[src/rtl/uart_pkg.sv]
// Shared types and constants for the UART receiver.
// The PARITY state exists only when UART_RX_PARITY_EN is defined.
package uart_pkg;

  localparam int DATA_BITS_MIN = 5;
  localparam int DATA_BITS_MAX = 9;
  localparam int STOP_BITS_MIN = 1;
  localparam int STOP_BITS_MAX = 2;

  typedef enum logic [2:0] {
    ST_IDLE      = 3'd0,
    ST_START     = 3'd1,
    ST_DATA      = 3'd2,
`ifdef UART_RX_PARITY_EN
    ST_PARITY    = 3'd3,
`endif
    ST_STOP      = 3'd4,
    ST_WAIT_IDLE = 3'd5
  } rx_state_t;

  function automatic logic majority3(input logic a, input logic b, input logic c);
    return (a & b) | (a & c) | (b & c);
  endfunction

endpackage

[src/rtl/uart_baud_ctr.sv]
// Clock divider producing a sample tick every CLK_DIV clocks, plus a
// per-bit tick counter that wraps from tick_max back to 0.
module uart_baud_ctr #(
  parameter int CLK_DIV = 27,
  parameter int TICK_W  = 4
) (
  input  logic              clock,
  input  logic              reset,
  input  logic              clear,
  input  logic [TICK_W-1:0] tick_max,
  output logic              tick,
  output logic [TICK_W-1:0] tick_count
);

  localparam int DIV_W = (CLK_DIV > 1) ? $clog2(CLK_DIV) : 1;

  logic [DIV_W-1:0]  r_div;
  logic [TICK_W-1:0] r_tick_count;

  // tick_count reports the index of the tick currently being signalled
  assign tick       = (r_div == DIV_W'(CLK_DIV - 1));
  assign tick_count = r_tick_count;

  always_ff @(posedge clock or posedge reset) begin
    if (reset) begin
      r_div        <= '0;
      r_tick_count <= '0;
    end else if (clear) begin
      r_div        <= '0;
      r_tick_count <= '0;
    end else if (tick) begin
      r_div        <= '0;
      r_tick_count <= (r_tick_count == tick_max) ? '0 : r_tick_count + TICK_W'(1);
    end else begin
      r_div <= r_div + DIV_W'(1);
    end
  end

endmodule

[src/rtl/uart_rx_core.sv]
// Oversampling UART receiver with 3-sample majority vote per bit.
// Define UART_RX_PARITY_EN to add the parity bit, PARITY_ODD and parity_err.
module uart_rx_core
  import uart_pkg::*;
#(
  parameter int DATA_BITS  = 8,
  parameter int OVERSAMPLE = 16,
  parameter int CLK_DIV    = 27,
`ifdef UART_RX_PARITY_EN
  parameter int PARITY_ODD = 0,
`endif
  parameter int STOP_BITS  = 1
) (
  input  logic                 clock,
  input  logic                 reset,
  input  logic                 rx,
  output logic [DATA_BITS-1:0] data,
  output logic                 rx_valid,
  output logic                 frame_err,
`ifdef UART_RX_PARITY_EN
  output logic                 parity_err,
`endif
  output logic                 busy,
  output rx_state_t            dbg_state
);

  localparam int TICK_W = $clog2(OVERSAMPLE);
  localparam int BIT_W  = $clog2(DATA_BITS + 1);
  localparam logic [TICK_W-1:0] TICK_S0   = TICK_W'(OVERSAMPLE / 2 - 1);
  localparam logic [TICK_W-1:0] TICK_S1   = TICK_W'(OVERSAMPLE / 2);
  localparam logic [TICK_W-1:0] TICK_VOTE = TICK_W'(OVERSAMPLE / 2 + 1);
  localparam logic [TICK_W-1:0] TICK_LAST = TICK_W'(OVERSAMPLE - 1);

  rx_state_t r_state, w_state_next;

  logic r_sync1, r_sync2, r_rx_prev;
  logic r_s0, r_s1;
  logic [DATA_BITS-1:0] r_shift, r_data;
  logic [BIT_W-1:0]     r_bit_cnt;
  logic r_valid, r_ferr;

  logic w_rx, w_tick, w_vote, w_vote_pt, w_clear;
  logic [TICK_W-1:0] w_tick_count;
  logic w_shift_en, w_bit_clr, w_bit_inc, w_load, w_ferr_set;
`ifdef UART_RX_PARITY_EN
  logic r_perr, r_par_bad, w_perr_set, w_par_chk;
`endif

  assign w_rx      = r_sync2;
  assign w_vote    = majority3(r_s0, r_s1, w_rx);
  assign w_vote_pt = w_tick && (w_tick_count == TICK_VOTE);

  uart_baud_ctr #(.CLK_DIV(CLK_DIV), .TICK_W(TICK_W)) u_baud (
    .clock      (clock),
    .reset      (reset),
    .clear      (w_clear),
    .tick_max   (TICK_LAST),
    .tick       (w_tick),
    .tick_count (w_tick_count)
  );

  always_ff @(posedge clock or posedge reset) begin
    if (reset) r_state <= ST_IDLE;
    else       r_state <= w_state_next;
  end

  always_comb begin
    w_state_next = r_state;
    w_shift_en   = 1'b0;
    w_bit_clr    = 1'b0;
    w_bit_inc    = 1'b0;
    w_load       = 1'b0;
    w_ferr_set   = 1'b0;
`ifdef UART_RX_PARITY_EN
    w_perr_set   = 1'b0;
    w_par_chk    = 1'b0;
`endif
    case (r_state)
      ST_IDLE: begin
        if (r_rx_prev && !w_rx) begin
          w_state_next = ST_START;
          w_bit_clr    = 1'b1;
        end
      end
      ST_START: begin
        if (w_vote_pt) begin
          w_state_next = w_vote ? ST_IDLE : ST_DATA;
          w_bit_clr    = 1'b1;
        end
      end
      ST_DATA: begin
        if (w_vote_pt) begin
          w_shift_en = 1'b1;
          if (r_bit_cnt == BIT_W'(DATA_BITS - 1)) begin
`ifdef UART_RX_PARITY_EN
            w_state_next = ST_PARITY;
`else
            w_state_next = ST_STOP;
`endif
            w_bit_clr = 1'b1;
          end else begin
            w_bit_inc = 1'b1;
          end
        end
      end
`ifdef UART_RX_PARITY_EN
      ST_PARITY: begin
        if (w_vote_pt) begin
          w_par_chk    = 1'b1;
          w_state_next = ST_STOP;
        end
      end
`endif
      ST_STOP: begin
        if (w_vote_pt) begin
          if (!w_vote) begin
            w_ferr_set   = 1'b1;
            w_state_next = ST_WAIT_IDLE;
          end else if (r_bit_cnt == BIT_W'(STOP_BITS - 1)) begin
            // leave at the vote point so a back-to-back start edge is not missed
            w_state_next = ST_IDLE;
`ifdef UART_RX_PARITY_EN
            w_perr_set = r_par_bad;
            w_load     = !r_par_bad;
`else
            w_load     = 1'b1;
`endif
          end else begin
            w_bit_inc = 1'b1;
          end
        end
      end
      ST_WAIT_IDLE: begin
        if (w_tick && (w_tick_count == TICK_LAST) && w_rx) w_state_next = ST_IDLE;
      end
      default: w_state_next = ST_IDLE;
    endcase
    // WAIT_IDLE restarts its one-bit high timer whenever the line is low
    w_clear = (r_state == ST_IDLE) || w_ferr_set ||
              ((r_state == ST_WAIT_IDLE) && !w_rx);
  end

  always_ff @(posedge clock or posedge reset) begin
    if (reset) begin
      r_sync1   <= 1'b1;
      r_sync2   <= 1'b1;
      r_rx_prev <= 1'b1;
      r_s0      <= 1'b1;
      r_s1      <= 1'b1;
      r_shift   <= '0;
      r_bit_cnt <= '0;
      r_data    <= '0;
      r_valid   <= 1'b0;
      r_ferr    <= 1'b0;
`ifdef UART_RX_PARITY_EN
      r_perr    <= 1'b0;
      r_par_bad <= 1'b0;
`endif
    end else begin
      r_sync1   <= rx;
      r_sync2   <= r_sync1;
      r_rx_prev <= r_sync2;
      if (w_tick && (w_tick_count == TICK_S0)) r_s0 <= w_rx;
      if (w_tick && (w_tick_count == TICK_S1)) r_s1 <= w_rx;
      if (w_shift_en) r_shift <= {w_vote, r_shift[DATA_BITS-1:1]};
      if (w_bit_clr)      r_bit_cnt <= '0;
      else if (w_bit_inc) r_bit_cnt <= r_bit_cnt + BIT_W'(1);
      if (w_load) r_data <= r_shift;
      r_valid <= w_load;
      r_ferr  <= w_ferr_set;
`ifdef UART_RX_PARITY_EN
      r_perr <= w_perr_set;
      if (r_state == ST_IDLE) r_par_bad <= 1'b0;
      else if (w_par_chk)     r_par_bad <= ((^r_shift) ^ w_vote) != 1'(PARITY_ODD);
`endif
    end
  end

  assign data      = r_data;
  assign rx_valid  = r_valid;
  assign frame_err = r_ferr;
`ifdef UART_RX_PARITY_EN
  assign parity_err = r_perr;
`endif
  assign busy      = (r_state != ST_IDLE);
  assign dbg_state = r_state;

endmodule

[config.mk]
export PLATFORM = asap7
export DESIGN_NAME = uart_rx_core
export DESIGN_NICKNAME = d
export VERILOG_FILES = /design/src/rtl/uart_pkg.sv /design/src/rtl/uart_baud_ctr.sv /design/src/rtl/uart_rx_core.sv
export SDC_FILE = /design/constraint.sdc
export NUM_CORES = 1
export LEC_CHECK = 0
export ABC_AREA = 0
export BUFFER_PORTS_ARGS = -buffer_cell BUFx3_ASAP7_75t_R
export CORE_UTILIZATION = 45
export CORNER = TC
export DETAILED_ROUTE_END_ITERATION = 16
export PLACE_DENSITY = 0.79
export SLEW_MARGIN = 20
export SYNTH_ARGS = -nofsm -noshare
export SYNTH_HDL_FRONTEND = slang
export SYNTH_SLANG_ARGS = --single-unit
[constraint.sdc]
# times in ps, capacitances in fF
create_clock -name clock -period 300 [get_ports clock]
set_clock_uncertainty 15 [all_clocks]
set_input_delay 30 -clock clock [delete_from_list [all_inputs] [get_ports clock]]
set_output_delay 30 -clock clock [all_outputs]
set_load 5 [all_outputs]
==> results.sh <==
export IMPL_netlist_cell_type_count=34
export IMPL_synth_top_area_cell="DFFASRHQNx1_ASAP7_75t_R"
export IMPL_gp_routability_congestion=0.530
export IMPL_worst_path_max_fanout=8
export IMPL_wire_length_of_the_first_global_routing_pass_um=828
export IMPL_fp_coreArea_um2=66.5
export IMPL_cts_root_buf="BUFx2_ASAP7_75t_R"
export IMPL_grt_ovfl_total=0
export IMPL_drt_via_density=6.03
export IMPL_first_iter_violations=20
export IMPL_maxSlewHeadroom_pct=63.1
export IMPL_worstSkewPairLatency_ps=54
export IMPL_worstHoldPathType="input port to register"
export IMPL_chip_height_um=10.3
export IMPL_route_antenna_remaining_nets=0
export IMPL_ys_top_cells_by_area="DFFASRHQNx1_ASAP7_75t_R 48%, AOI21x1_ASAP7_75t_R 7.2%, AND2x2_ASAP7_75t_R 6.9%"
export IMPL_start_kind="register"
export IMPL_maximum_number_of_pins_on_one_net_before_global_route_repair=23
export IMPL_setup_total_negative_slack_ps=0
export IMPL_maxClockFrequency_mhz=3430
export IMPL_vdd_drop_max_uv=2990
export IMPL_worst_ep_required_time_ps=319
export IMPL_timing_hold_violations_final=0
export IMPL_initial_utilization_pct=46.1
export IMPL_stdcell_area_um2=37.6
export IMPL_grt_usage_pct=6.19
export IMPL_worst_pin_slew_ps=118
export IMPL_overall_routed_net_length_um=481
export IMPL_final_report_max_slew_violation_count=0
export IMPL_synthCells=208
export IMPL_post_dp_hpwl_um=377
export IMPL_route_detailed_drc=0
export IMPL_synth_seq_area_share_pct=48.3
export IMPL_wire_per_inst_um=1.39
export IMPL_placement_io_buffers=16
export IMPL_finalSetupViolations=0
export IMPL_cts_tree="done"
export IMPL_grt_setup_unrepaired="false"
export IMPL_postLayoutCoreUtil_pct=56.6
export IMPL_final_nets=288
export IMPL_clk_transition_reported_paths_ps=35
export IMPL_post_synthesis_instance_area_um2=30.6
export IMPL_fillerInstances=372
export IMPL_placementRows=30
export IMPL_io_pins=17
export IMPL_timing_worst_setup_path_type="register to register"
export IMPL_fraction_of_registers_with_async_set_reset_pct=100
export IMPL_synth_main_ff_cell="DFFASRHQNx1_ASAP7_75t_R"
export IMPL_drive_above_1_share_pct=33.6
export IMPL_cts_buffers_inserted=5
export IMPL_fp_dieArea_um2=105
export IMPL_first_pass_iters=3
export IMPL_crit_arrival_ps=310
export IMPL_antenna_diode_count=0
export IMPL_post_cts_resized=0
export IMPL_static_leakage_power_uw=0.0294
export IMPL_number_of_storage_elements_in_the_synthesis_netlist=39
export IMPL_finalWorstPathRequiredPeriod_ps=291
export IMPL_post_cts_repair_setup_buffers=0
export IMPL_period_share_pct=97.1
export IMPL_yosys_area_top_type_share_pct=48.3
export IMPL_route_vias_total=2085
export IMPL_clkSinkCount=39
export IMPL_placed_standard_cell_area_um2=36.5
export IMPL_cts_root_to_sink_buffers=2
export IMPL_cts_htree_levels=2
export IMPL_max_cap_violations=0
export IMPL_synth_warning_count=1
export IMPL_mean_cell_area_of_the_mapped_netlist_um2=0.147
export IMPL_worst_setup_path_end_kind="register"
export IMPL_status="finished, final reports clean"
export IMPL_cellPowerDensity_nw_per_um2=12300
export IMPL_grt_pass1_vias=1867
export IMPL_areaGrowthSynthToFinish_pct=22.8
export IMPL_die_x_um=10.3
## worst paths after layout
kind / startpoint / end / slack (ps) / depth (start not counted)
max in group asynchronous: reset / r_bit_cnt[0] / 161 / 5
min reg2reg: r_sync1 / r_sync2 / 30 / 1
max reg2reg: r_s1 / data[0] / 9 / 5
min in group asynchronous: reset / u_baud.r_div[4] / 14 / 4
max: r_s1 / data[0] / 9 / 5
min: rx / r_sync1 / 5 / 4
## routing by layer
layer | global-route usage, % | wire [µm]
M7 | 0 | 0
M6 | 0 | 0
M5 | 1.57 | 10
M4 | 2.23 | 41
M3 | 12.9 | 252
M2 | 13.4 | 176
## synthesized netlist by cell type, types with 4 or more instances
cell type and count:
AOI21x1_ASAP7_75t_R 19, AO21x1_ASAP7_75t_R 8, AND3x1_ASAP7_75t_R 17, AND2x2_ASAP7_75t_R 24
AND4x1_ASAP7_75t_R 5, NOR2x1_ASAP7_75t_R 4, DFFASRHQNx1_ASAP7_75t_R 39, INVx1_ASAP7_75t_R 30
OA21x2_ASAP7_75t_R 8, NAND2x1_ASAP7_75t_R 8, OR3x1_ASAP7_75t_R 9, BUFx3_ASAP7_75t_R 5
## critical path, stage by stage (launching register included)
cell and delay [ps]:
DFFASRHQNx1_ASAP7_75t_R 73, MAJx2_ASAP7_75t_R 43, OR3x1_ASAP7_75t_R 31, OR5x2_ASAP7_75t_R 68, AND2x2_ASAP7_75t_R 29, AOI21x1_ASAP7_75t_R 11
## cells by family (layout without fill, tap and decap cells)
logic type,count (synthesis),in the layout,share of synthesized area (%)
compound gates,44,44,16.8
xor+xnor,6,6,3.14
fa+ha+maj,1,1,0.428
buf+inv,37,77,6.33
flops,39,39,48.3
other cells,1,39,0.143
simple gates,80,80,24.9
## per-stage QoR
step                std cells  power [µW]  worst slack [ps]  hold slack, ps
detailed placement        333         372              9.62            19.1
floorplan                 246         329              8.74            4.62
global route              346         480              1.63           0.519
CTS                       346         464              6.88            2.92
global placement          333         369              13.8            19.1
finish                    346         463              8.56            4.65
## power by group
group | leakage, µW | internal (µW) | switching [µW] | total [µW]
Clock | 0.000964 | 43.3 | 49.8 | 93.2
Combinational | 0.0227 | 113 | 114 | 227
Sequential | 0.00577 | 120 | 22.9 | 143
Total | 0.0294 | 276 | 187 | 463
## flip-flops by register name, indices dropped and copies added (netlist names), 3 cells and up
name               cells
data                   8
r_shift                8
u_baud.r_div           5
r_bit_cnt              4
u_baud.tick_count      4
dbg_state              3
## cells in the final DEF, fill, tap and decap left out, types with 2 or more instances in the layout
| cell type | count |
|---|---|
| BUFx2_ASAP7_75t_R | 10 |
| OA21x2_ASAP7_75t_R | 8 |
| NAND2x1_ASAP7_75t_R | 8 |
| AND2x2_ASAP7_75t_R | 24 |
| OR3x1_ASAP7_75t_R | 9 |
| AO31x2_ASAP7_75t_R | 2 |
| OR2x2_ASAP7_75t_R | 2 |
| BUFx3_ASAP7_75t_R | 33 |
| TIEHIx1_ASAP7_75t_R | 39 |
| XNOR2x2_ASAP7_75t_R | 3 |
| OR4x1_ASAP7_75t_R | 3 |
| AO21x1_ASAP7_75t_R | 8 |
| DFFASRHQNx1_ASAP7_75t_R | 39 |
| NOR2x1_ASAP7_75t_R | 4 |
| INVx1_ASAP7_75t_R | 30 |
| XOR2x2_ASAP7_75t_R | 3 |
| AND3x1_ASAP7_75t_R | 17 |
| AOI21x1_ASAP7_75t_R | 19 |
| AND4x1_ASAP7_75t_R | 5 |
| OAI21x1_ASAP7_75t_R | 3 |
## layout make-up
| class | instances | area [µm²] | share of cell area (%) |
|---|---|---|---|
| Sequential cell | 39 | 14.8 | 39.3 |
| Multi-Input combinational cell | 131 | 13.9 | 36.8 |
| Timing Repair Buffer | 39 | 3.40 | 9.03 |
| Tap cell | 60 | 1.75 | 4.65 |
| Tie cell | 39 | 1.71 | 4.53 |
| Inverter | 30 | 1.31 | 3.49 |
| Clock buffer | 7 | 0.744 | 1.98 |
| Clock inverter | 1 | 0.0729 | 0.194 |
## repair_timing
item / CTS / global route
setup endpoints to repair: 0 / 1
hold buffers: 5 / 0
endpoints found under the hold margin: 11 / 0
Power figures use the tool's default switching activity.
